`config.mk`:
```
export PLATFORM = asap7
export DESIGN_NAME = if_stage
export DESIGN_NICKNAME = d
export VERILOG_FILES = /design/src/rtl/if_stage.sv
export SDC_FILE = /design/constraint.sdc
export NUM_CORES = 1
export LEC_CHECK = 0
export ABC_AREA = 0
export BUFFER_PORTS_ARGS = -buffer_cell BUFx2_ASAP7_75t_R
export CORE_MARGIN = 1.5
export CORE_UTILIZATION = 50
export CORNER = BC
export CTS_CLUSTER_SIZE = 16
export DETAILED_ROUTE_END_ITERATION = 16
export GPL_TIMING_DRIVEN = 0
export HOLD_SLACK_MARGIN = 12.0
export PLACE_DENSITY = 0.8
export SYNTH_ARGS = -nofsm -noshare
export SYNTH_HDL_FRONTEND = slang
export SYNTH_SLANG_ARGS = --single-unit
```
`constraint.sdc`:
```
# times in ps, capacitances in fF
create_clock -name clk -period 350 [get_ports clk]
set_input_delay 35 -clock clk [delete_from_list [all_inputs] [get_ports clk]]
set_output_delay 35 -clock clk [all_outputs]
set_load 5 [all_outputs]
```
`src/rtl/if_stage.sv`:
```
// Instruction-fetch stage: PC, bus fetch FSM, one-entry skid buffer and the
// IF/ID pipeline register feeding decode.
module if_stage #(
  parameter logic [29:0] RESET_VECTOR = 30'h0,
  parameter logic [31:0] NOP_INSN     = 32'h0
) (
  input  logic        clk,
  input  logic        reset,
  input  logic        stall,
  input  logic        flush,
  input  logic [29:0] new_pc,
  input  logic        br_taken,
  input  logic [29:0] br_addr,
  output logic        busy,
  output logic        bus_req_,
  input  logic        bus_grnt_,
  output logic [29:0] bus_addr,
  output logic        bus_as_,
  output logic        bus_rw,
  output logic [31:0] bus_wr_data,
  input  logic [31:0] bus_rd_data,
  input  logic        bus_rdy_,
  output logic [29:0] if_pc,
  output logic [31:0] if_insn,
  output logic        if_en_
);

  typedef enum logic [1:0] {IDLE, REQ, ACCESS, HOLD} state_t;

  state_t      state;
  state_t      state_next;
  logic [29:0] pc;
  logic [31:0] buf_data;
  logic        buf_full;
  logic        drop;
  logic        completion;
  logic        fetched;
  logic        word_avail;
  logic [31:0] word;

  // drop marks an access that was in flight when a branch redirected the PC;
  // its data is the fall-through and must never reach IF/ID.
  assign completion  = (state == ACCESS) && !bus_rdy_;
  assign fetched     = completion && !drop;
  assign word_avail  = buf_full || fetched;
  assign word        = buf_full ? buf_data : bus_rd_data;
  assign busy        = !(completion || buf_full);
  assign bus_rw      = 1'b1;
  assign bus_wr_data = 32'h0;

  always_ff @(posedge clk or posedge reset) begin
    if (reset) state <= IDLE;
    else       state <= state_next;
  end

  always_comb begin
    state_next = state;
    bus_req_   = 1'b1;
    bus_as_    = 1'b1;
    bus_addr   = 30'h0;
    case (state)
      IDLE: state_next = REQ;
      REQ: begin
        bus_req_ = 1'b0;
        if (!bus_grnt_) state_next = ACCESS;
      end
      ACCESS: begin
        bus_req_ = 1'b0;
        bus_as_  = 1'b0;
        bus_addr = pc;
        // Keep streaming while the grant is held; a stalled word parks in HOLD.
        if (completion) begin
          if (stall && !drop) state_next = HOLD;
          else if (bus_grnt_) state_next = REQ;
        end
      end
      HOLD: if (!stall) state_next = REQ;
      default: state_next = IDLE;
    endcase
    if (flush) state_next = IDLE;
  end

  always_ff @(posedge clk or posedge reset) begin
    if (reset) begin
      pc       <= RESET_VECTOR;
      if_pc    <= RESET_VECTOR;
      if_insn  <= NOP_INSN;
      if_en_   <= 1'b1;
      buf_data <= 32'h0;
      buf_full <= 1'b0;
      drop     <= 1'b0;
    end else if (flush) begin
      pc       <= new_pc;
      if_pc    <= new_pc;
      if_insn  <= NOP_INSN;
      if_en_   <= 1'b1;
      buf_full <= 1'b0;
      drop     <= 1'b0;
    end else if (stall) begin
      if (fetched && !buf_full) begin
        buf_data <= bus_rd_data;
        buf_full <= 1'b1;
      end
      if (completion) drop <= 1'b0;
    end else if (br_taken) begin
      pc       <= br_addr;
      if_pc    <= pc;
      if_insn  <= NOP_INSN;
      if_en_   <= 1'b1;
      buf_full <= 1'b0;
      drop     <= (state == ACCESS) && bus_rdy_;
    end else begin
      if (word_avail) begin
        if_pc    <= pc;
        if_insn  <= word;
        if_en_   <= 1'b0;
        pc       <= pc + 30'd1;
        buf_full <= 1'b0;
      end else begin
        if_insn  <= NOP_INSN;
        if_en_   <= 1'b1;
      end
      if (completion) drop <= 1'b0;
    end
  end

endmodule

```
==> flow_metrics.py, run 1 <==
metrics = {
    "synth": {
        "yosys_warnings": 1,
        "syn_area_sq_um": 114,
        "ys_ff_latch": 129,
        "syn_area_per_cell_sq_um": 0.138,
        "yosysUniqueCellTypes": 35,
        "synth-seq-area-share_pct": 43.0,
        "syn_inst": 821,
    },
    "global_routing": {
        "grt_pass1_vias": 9317,
        "grt.overflow.total": 0,
        "grtUsagem4_pct": 3.79,
        "use_m3_pct": 22.5,
        "m2_usage_pct": 25.3,
        "grt-busiest-layer": "M2",
        "globalRouteTotalUtil_pct": 11.3,
        "grt_start_max_net_pins": 55,
        "grt_pass1_wl_mm": 4.74,
    },
    "routing": {
        "drc": 0,
        "route.vias.total": 9951,
        "first_pass_iters": 4,
        "wl_m4_microns": 396,
        "wl_m3_mm": 1.50,
        "drt-m2-wl_mm": 1.05,
        "drt_wl_total_mm": 3.11,
        "wl_per_cell_microns": 2.08,
        "ant_nets": 0,
        "drt_first_iter_violations": 192,
        "via_per_inst": 6.64,
    },
    "sta": {
        "hold_viol_final": 0,
        "layout_min_cycle_time_ps": 283,
        "drv_slew": 0,
        "setup_viol": 0,
        "skew_ps": 3.93,
        "hold_ws_ps": 14.2,
        "rsz0062_at_grt": "no",
        "setup_tns_ps": 0,
        "fin_crit_sh_pct": 80.8,
        "fmax_mhz": 3530,
        "worst_slew_pin_slew_ps": 102,
        "slew_headroom_pct": 68.0,
    },
    "setup_path": {
        "cp_num_buf_inv": 3,
        "critPathMostFrequentCell": "BUFx2",
        "worstSetupStartpointType": "flop",
        "critPathTopFamily": "buffers and inverters",
        "cp.arrival_ps": 248,
        "critPathRequiredTime_ps": 315,
        "crit_path_end_kind": "output pin",
        "max_stage_delay_ps": 54,
        "crit_chain": "INVx1, NAND2x1, BUFx2, NOR2x1, BUFx2",
        "cp_max_fo": 10,
        "path_class": "reg -> out",
        "cpMaxStageDelayCell": "DFFASRHQNx1",
    },
    "clocking": {
        "cts_tree": "done",
        "cts_resized": 0,
        "path_clk_slew_ps": 11,
        "clock_latency_ps": 62,
        "root_buffer": "BUFx4",
        "h-tree-depth": 4,
        "cts_buffer_depth": 2,
        "clock-sinks": 129,
        "postCtsSetupBuffers": 0,
        "ctsHoldBuffers": 177,
        "numCtsBuffers": 17,
    },
    "floorplan": {
        "die-area_sq_um": 327,
        "ios": 228,
        "die_x_microns": 18.1,
        "start_util_pct": 51.0,
        "core_sq_um": 223,
        "placementRows": 55,
        "die_h_microns": 18.1,
    },
    "place": {
        "place_congestion": 0.572,
        "place_hpwl_mm": 2.27,
        "post-place-cells": 1285,
        "numPortBuffers": 192,
    },
    "worst_hold_path": {
        "hold_class": "in -> reg",
    },
    "run": {
        "maxCapViolations": 0,
    },
    "outcome": {
        "status": "completed",
    },
    "layout": {
        "fin_util_pct": 70.5,
        "finalNonFillerCells": 1498,
        "diodes": 0,
        "drive_gt1_share_pct": 49.5,
        "layout_commonest_cell": "BUFx2",
        "area_growth_pct": 38.2,
        "nNetsFinal": 1475,
        "layout_common_cells": "BUFx2, TIEHIx1, DFFASRHQNx1",
    },
    "power_and_ir_drop": {
        "p_leak_uw": 0.0807,
        "ir_drop_mv": 4.10,
        "power_density_nw_per_um2": 12600,
    },
}
==> cell families after synthesis <==
| kind of cell | synth area share (%) |
|---|---|
| AOI/OAI and AO/OA | 28.1 |
| DFF | 43.0 |
| buffers and inverters | 10.0 |
| and+or+nand+nor | 17.5 |
| other | 0.0770 |
| xor gates and xnor gates | 1.27 |
==> path summary, 6_finish.rpt <==
| kind | start | end | slack, ps | cells after the start |
|---|---|---|---|---|
| min in group asynchronous | reset | if_insn[19] | 15 | 4 |
| max in group asynchronous | reset | if_en_ | 241 | 5 |
| min reg2reg | if_insn[23] | if_insn[23] | 39 | 1 |
| max reg2reg | pc[4] | pc[19] | 84 | 8 |
| max | state[1] | bus_addr[25] | 67 | 5 |
| min | bus_rdy_ | state[0] | 14 | 5 |
==> worst reg2reg max path, stage delays in order (launching register included) <==
cell and delay, ps:
DFFASRHQNx1 60, OR4x1 35, BUFx6f 17, OR4x2 42, BUFx6f 21, OR4x1 33
OA21x2 18, BUFx2 14, OAI22x1 10
==> registers in the layout, summed over array words and instances (netlist names) <==
name,cells
pc,30
if_en_,1
buf_data,32
state,2
if_insn,32
drop,1
buf_full,1
if_pc,30
==> cell usage after synthesis <==
cell type    number  area share (%)
OR2x2            20             1.5
AO22x1            1            0.12
AO21x2            2            0.18
TIEHIx1           1           0.038
AO222x2           1            0.15
OA31x2            3            0.58
BUFx3             6            0.46
AO32x1            1            0.10
OA21x2           92             8.3
OR4x2             2            0.21
AND3x1           16             1.2
BUFx6f            4            0.51
OAI22x1          39             5.0
OR4x1            13             1.2
DFFASRHQNx1     129              43
TIELOx1           1           0.038
OR3x1            11            0.85
NOR3x1            2            0.28
AOI22x1           9             1.2
AND2x2           14             1.1
OAI21x1          10             1.0
AND4x1            2            0.18
OA211x2          35             3.6
XNOR2x2           8             1.1
INVx1            85             3.3
OR5x1             8            0.82
AO221x1           3            0.38
NAND2x1         104             8.0
OR5x2             1            0.12
AOI21x1          44             4.5
BUFx2            90             5.8
XOR2x2            1            0.14
AO21x1           33             2.5
AOI211x1          3            0.46
NOR2x1           27             2.1
==> final cells by class <==
class / instances / area (sq um)
fill: 1180 / 65.9
multi-input combinational: 505 / 53.3
sequential: 129 / 48.9
timing repair buffer: 376 / 27.9
buffer: 100 / 7.67
tie: 162 / 7.09
clock buffer: 22 / 4.42
inverter: 85 / 3.75
tap: 110 / 3.21
clock inverter: 9 / 0.831
==> layer usage <==
metal	part of all wire [%]	vias to the layer above
M1	-	3701
M2	34	5292
M3	48	797
M4	13	161
M5	5.1	0
M6	0	0
M7	0	-
==> where the power goes <==
group          switching, uW  internal, uW  total, uW
logic                    342           342        684
clock network            249           368        618
registers               86.5           591        678
total                    678          1300       1980
==> stage by stage <==
step,total power (uW),setup slack (ps),instance area [sq um]
3_5_place_dp,1280,104,139
6_report,1980,67.1,157
4_1_cts,1970,65.7,157
3_3_place_gp,1270,79.1,138
5_1_grt,2030,55.6,157
2_1_floorplan,1150,118,121
Note: power is estimated with default switching activity, not from simulation.
==> inputs of run 2 (changes only) <==
ABC_AREA = 1   (was 0)
PLACE_DENSITY = 0.79   (was 0.8)
clock period = 250 ps   (was 350 ps; I/O delays follow)
==> flow_metrics.py, run 2 <==
metrics = {
    "outcome": {
        "status": "completed",
    },
    "floorplan": {
        "start_util_pct": 50.8,
        "core_sq_um": 239,
        "die-area_sq_um": 344,
        "placementRows": 57,
        "ios": 228,
        "die_x_microns": 18.6,
        "die_h_microns": 18.6,
    },
    "layout": {
        "layout_commonest_cell": "BUFx2",
        "drive_gt1_share_pct": 45.0,
        "regArea_sq_um": 48.9,
        "fillers": 1147,
        "top_regs": "buf_data (32), if_insn (32)",
        "nNetsFinal": 1687,
        "area_growth_pct": 43.8,
        "fin_util_pct": 73.0,
        "diodes": 0,
        "multi_input_comb_area_sq_um": 60.6,
        "final_area_sq_um": 174,
        "layout_common_cells": "BUFx2, NOR2x1, TIEHIx1",
    },
    "sta": {
        "worst_slew_pin_slew_ps": 84.4,
        "fmax_mhz": 4060,
        "skew_ps": 3.60,
        "slew_headroom_pct": 73.6,
        "setup_viol": 0,
        "layout_setup_ws_ps": 3.70,
        "rsz0062_at_grt": "yes",
        "fin_crit_sh_pct": 98.5,
        "hold_viol_final": 0,
        "setup_tns_ps": 0,
        "layout_min_cycle_time_ps": 246,
        "drv_slew": 0,
    },
    "routing": {
        "first_pass_iters": 4,
        "ant_nets": 0,
        "wl_per_cell_microns": 2.01,
        "via_per_inst": 6.42,
        "drc": 0,
        "drt_first_iter_violations": 180,
        "route.vias.total": 11000,
        "drt_wl_total_mm": 3.44,
    },
    "power_and_ir_drop": {
        "power_density_nw_per_um2": 20000,
        "p_leak_uw": 0.0888,
        "ir_drop_mv": 7.52,
        "comb_power_share_pct": 43.8,
        "p_switching_uw": 1430,
        "seq_power_share_pct": 32.1,
        "power.share.switching_pct": 41.1,
        "pwr-share-clk_pct": 24.2,
        "p_int_uw": 2050,
    },
    "setup_path": {
        "cpMaxStageDelayCell": "DFFASRHQNx1",
        "crit_path_end_kind": "flop",
        "reg2reg_slack_ps": 4,
        "critPathTopFamily": "simple AND/OR/NAND/NOR gates",
        "path_class": "reg -> reg",
        "worstSetupStartpointType": "flop",
        "cp_max_fo": 6,
        "crit_chain": "NOR2x1, NAND2x2, NOR2x1, NAND2x1, XOR2x2, OAI21x1, BUFx2, AOI22x1",
        "regToRegEndpoint": "pc[16]",
        "cp_num_buf_inv": 1,
        "endpoint": "pc[16]",
        "max_stage_delay_ps": 53,
        "critPathMostFrequentCell": "NOR2x1",
        "crit_start": "pc[1]",
        "cp.depth": 8,
        "cp.arrival_ps": 293,
        "worstRegToRegCells": 8,
        "timing.rr.start": "pc[1]",
        "critPathRequiredTime_ps": 297,
    },
    "place": {
        "numPortBuffers": 194,
        "detailedPlace.worstSlack_ps": 9.73,
        "dpl-instance-area_sq_um": 146,
        "place_congestion": 0.577,
        "place_hpwl_mm": 2.42,
    },
    "global_routing": {
        "globalRouteTotalUtil_pct": 11.8,
        "grt_start_max_net_pins": 56,
        "grt.overflow.total": 0,
        "grt_pass1_vias": 10400,
        "grt_pass1_wl_mm": 5.28,
    },
    "clocking": {
        "clock-sinks": 129,
        "numCtsBuffers": 17,
        "cts_buffer_depth": 2,
        "clock_latency_ps": 63,
        "cts_tree": "done",
        "root_buffer": "BUFx4",
        "path_clk_slew_ps": 13,
        "h-tree-depth": 4,
    },
    "synth": {
        "yosys.area.top_type": "DFFASRHQNx1",
        "syn_area_sq_um": 121,
        "synth_comb_area_leader": "simple AND/OR/NAND/NOR gates",
        "synth.top_cells.by_count": "NOR2x1, DFFASRHQNx1, INVx1, AO21x1, BUFx2",
        "synth_area_leaders": "DFFASRHQNx1, NOR2x1, AO21x1",
        "synth-seq-area-share_pct": 40.4,
        "yosysUniqueCellTypes": 27,
        "yosys_warnings": 1,
        "synth_top_area_share_pct": 40.4,
        "ys.flop_type": "DFFASRHQNx1",
        "syn_inst": 924,
        "synthArstFlopShare_pct": 100,
        "yosysMostFrequentCell": "NOR2x1",
        "ys_ff_latch": 129,
        "synth_fa_ha_area_share_pct": 0,
        "synth-compound-area-share_pct": 22.7,
        "synth-simple-area-share_pct": 25.4,
        "yosys.area_share.xor_xnor_pct": 1.99,
        "syn_area_per_cell_sq_um": 0.131,
    },
    "run": {
        "maxCapViolations": 0,
    },
    "worst_hold_path": {
        "hold_class": "in -> reg",
    },
}
[run 2: changes by cell type after synthesis, sizes merged, moves of 35 or more]
cell   change
AND2      +42
OA21      -65
OAI22     -38
OA211     -35
AO21      +51
NOR2     +123
[run 2: metal layers]
| metal | vias up | GRT usage [%] | wire (microns) |
|---|---|---|---|
| M1 | 4118 | - | - |
| M2 | 5775 | 25.1 | 1090 |
| M3 | 976 | 25.2 | 1730 |
| M4 | 144 | 4.13 | 486 |
| M5 | 0 | 3.20 | 137 |
| M6 | 0 | 0 | 0 |
| M7 | - | 0 | 0 |
[run 2: worst min path at each step]
stage                start      endpoint  slack [ps]  cells past startpoint
2_1_floorplan    new_pc[3]         pc[3]          28                      2
3_3_place_gp   if_insn[29]   if_insn[29]          39                      1
3_5_place_dp         reset  buf_data[21]          37                      2
4_1_cts         new_pc[13]     if_pc[13]          12                      6
5_1_grt         br_addr[4]         pc[4]          12                      6
6_report        new_pc[13]     if_pc[13]          14                      6
[run 2: repair_timing]
item                                    CTS  global route
endpoints found under the setup margin    9            40
setup buffers                             0             4
endpoints found under the hold margin   256             3
gates resized for setup                   1             1
hold buffers                            282             3
[run 2: cells by family after synthesis]
| family | count (synthesis) |
|---|---|
| AOI/OAI and AO/OA | 247 |
| DFF | 129 |
| other | 2 |
| xor gates and xnor gates | 15 |
| buffers and inverters | 197 |
| and+or+nand+nor | 334 |
[run 2: cell type report]
| class | count | area share (%) |
|---|---|---|
| Buffer | 87 | 3.80 |
| Clock buffer | 17 | 1.93 |
| Clock inverter | 15 | 1.93 |
| Inverter | 110 | 2.80 |
| Multi-Input combinational cell | 596 | 34.8 |
| Sequential cell | 129 | 28.1 |
| Tap cell | 114 | 1.91 |
| Tie cell | 162 | 4.07 |
| Timing Repair Buffer | 485 | 20.6 |
[run 2: stage by stage]
stage          total power [uW]  hold WS (ps)  std cells
2_1_floorplan              2130          27.9       1084
3_3_place_gp               2390          39.0       1392
3_5_place_dp               2400          36.7       1394
4_1_cts                    3440          12.0       1708
5_1_grt                    3570          12.3       1715
6_report                   3480          13.7       1715
[run 2: worst reg2reg max path, stage delays in order (launching register included)]
cell	delay, ps
DFFASRHQNx1	53
NOR2x1	30
NAND2x2	29
NOR2x1	32
NAND2x1	27
XOR2x2	29
OAI21x1	7
BUFx2	15
AOI22x1	10
[run 2: power groups by stage]
stage	Combinational, uW	Sequential, uW	Clock [uW]
after floorplan	1020	1110	0
after global placement	1260	1130	0
after detailed placement	1270	1130	0
after CTS	1480	1120	841
after global routing	1580	1120	871
final	1520	1120	839
==> inputs of run 3 (changes only) <==
CELL_PAD_IN_SITES_DETAIL_PLACEMENT = 0   (was not set)
CELL_PAD_IN_SITES_GLOBAL_PLACEMENT = 2   (was not set)
CORE_UTILIZATION = 32   (was 50)
PLACE_DENSITY = not set   (was 0.79)
PLACE_DENSITY_LB_ADDON = 0.1   (was not set)
==> flow_metrics.py, run 3 (same netlist as run 2, synthesis figures left out) <==
metrics = {
    "clocking": {
        "clock-sinks": 129,
        "clock_latency_ps": 64,
        "root_buffer": "BUFx4",
        "cts_buffer_depth": 2,
        "path_clk_slew_ps": 11,
        "h-tree-depth": 4,
        "cts_tree": "done",
        "numCtsBuffers": 17,
    },
    "setup_path": {
        "crit_path_end_kind": "flop",
        "worstRegToRegCells": 10,
        "cp.arrival_ps": 291,
        "path_class": "reg -> reg",
        "worstSetupStartpointType": "flop",
        "cp_max_fo": 10,
        "critPathRequiredTime_ps": 298,
    },
    "sta": {
        "layout_setup_ws_ps": 7.76,
        "hold_ws_ps": 14.8,
        "setup_tns_ps": 0,
        "rsz0062_at_grt": "yes",
        "fmax_mhz": 4130,
        "layout_min_cycle_time_ps": 242,
        "slew_headroom_pct": 69.6,
        "setup_viol": 0,
        "hold_viol_final": 0,
        "worst_slew_pin_slew_ps": 97.2,
        "skew_ps": 4.24,
        "fin_crit_sh_pct": 96.9,
        "drv_slew": 0,
    },
    "routing": {
        "wl_per_cell_microns": 2.12,
        "drt-m2-wl_mm": 1.45,
        "route.vias.total": 10700,
        "wl_m3_mm": 1.90,
        "ant_nets": 0,
        "drc": 0,
        "wl_m4_microns": 273,
        "drt_wl_total_mm": 3.77,
        "drt_first_iter_violations": 114,
        "via_per_inst": 6.03,
        "first_pass_iters": 3,
    },
    "layout": {
        "top_regs": "buf_data (32), if_insn (32)",
        "layout_common_cells": "BUFx2, NOR2x1, TIEHIx1",
        "nNetsFinal": 1719,
        "area_growth_pct": 45.4,
        "layout_commonest_cell": "BUFx2",
        "drive_gt1_share_pct": 46.1,
        "diodes": 0,
    },
    "floorplan": {
        "placementRows": 71,
        "die-area_sq_um": 504,
        "die_x_microns": 22.5,
        "core_sq_um": 372,
        "die_h_microns": 22.5,
        "ios": 228,
        "start_util_pct": 32.6,
    },
    "place": {
        "numPortBuffers": 194,
        "place_congestion": 0.562,
        "detailedPlace.worstSlack_ps": -1.24,
        "place_hpwl_mm": 2.83,
    },
    "global_routing": {
        "grt.overflow.total": 0,
        "globalRouteTotalUtil_pct": 9.09,
        "grt_pass1_wl_mm": 5.80,
        "grt_pass1_vias": 10500,
        "grt_start_max_net_pins": 39,
    },
    "power_and_ir_drop": {
        "p_leak_uw": 0.0908,
        "power_uw": 3510,
        "power_density_nw_per_um2": 19900,
        "ir_drop_mv": 5.45,
    },
    "outcome": {
        "status": "completed",
    },
    "worst_hold_path": {
        "hold_path_depth": 6,
        "hold_class": "in -> reg",
    },
    "run": {
        "maxCapViolations": 0,
    },
}
## run 3: cell count changes in the layout (fill, tap and decap cells not counted), moves of 2 or more
cell | before | now
BUFx12 | 0 | 2
CKINVDCx6p67 | 5 | 0
BUFx2 | 557 | 590
CKINVDCx5p33 | 3 | 0
BUFx8 | 0 | 5
INVx5 | 4 | 0
## run 3: worst paths after layout
| check | startpoint | endpoint | slack [ps] |
|---|---|---|---|
| max in group asynchronous | reset | if_pc[12] | 172 |
| worst min register to register | if_en_ | if_en_ | 40 |
| worst max-delay path | state[0] | pc[14] | 8 |
| worst max register to register | state[0] | pc[14] | 8 |
| min in group asynchronous | reset | if_insn[23] | 26 |
| worst min-delay path | new_pc[8] | if_pc[8] | 15 |
## run 3: through the flow
step	instance area, sq um	std cells	utilization, %
after global routing	176	1773	47.4
after CTS	174	1747	46.8
after detailed placement	147	1423	39.6
final	176	1773	47.4
after floorplan	128	1084	-
after global placement	146	1420	39.4
## run 3: routing by layer
| metal | up-vias | global-route usage, % | part of all wire (%) |
|---|---|---|---|
| M1 | 4180 | - | - |
| M2 | 5888 | 18.9 | 38 |
| M6 | 0 | 0 | 0 |
| M4 | 136 | 3.13 | 7.2 |
| M5 | 0 | 2.48 | 3.8 |
| M3 | 483 | 19.5 | 51 |
| M7 | - | 0 | 0 |
## run 3: critical path: stages (launching register included)
cell,delay [ps]
DFFASRHQNx1,46
INVx2,18
NOR2x2,16
AND3x4,25
NOR2x2,11
NAND2x2,11
NAND2x2,21
BUFx6f,23
NOR2x1,17
AOI22x1,12
BUFx2,15
## run 3: final cells by class
class	instances	area, sq um
Fill cell	2207	196
Multi-Input combinational cell	596	60.7
Sequential cell	129	48.9
Timing Repair Buffer	517	38.4
Tie cell	162	7.09
Buffer	87	6.74
Clock buffer	27	4.93
Inverter	110	4.87
Tap cell	142	4.14
Clock inverter	3	0.219
## run 3: report_power, final
group	total [uW]	internal (uW)	switching (uW)
clock network	862	542	320
registers	1110	925	189
logic	1530	712	823
total	3510	2180	1330
## run 3: repair_timing
action                                  in CTS  in global routing
endpoints found under the setup margin      24                 25
gates resized for setup                      2                  7
hold buffers                               293                 26
endpoints found under the hold margin      185                 19
setup buffers                                1                  0
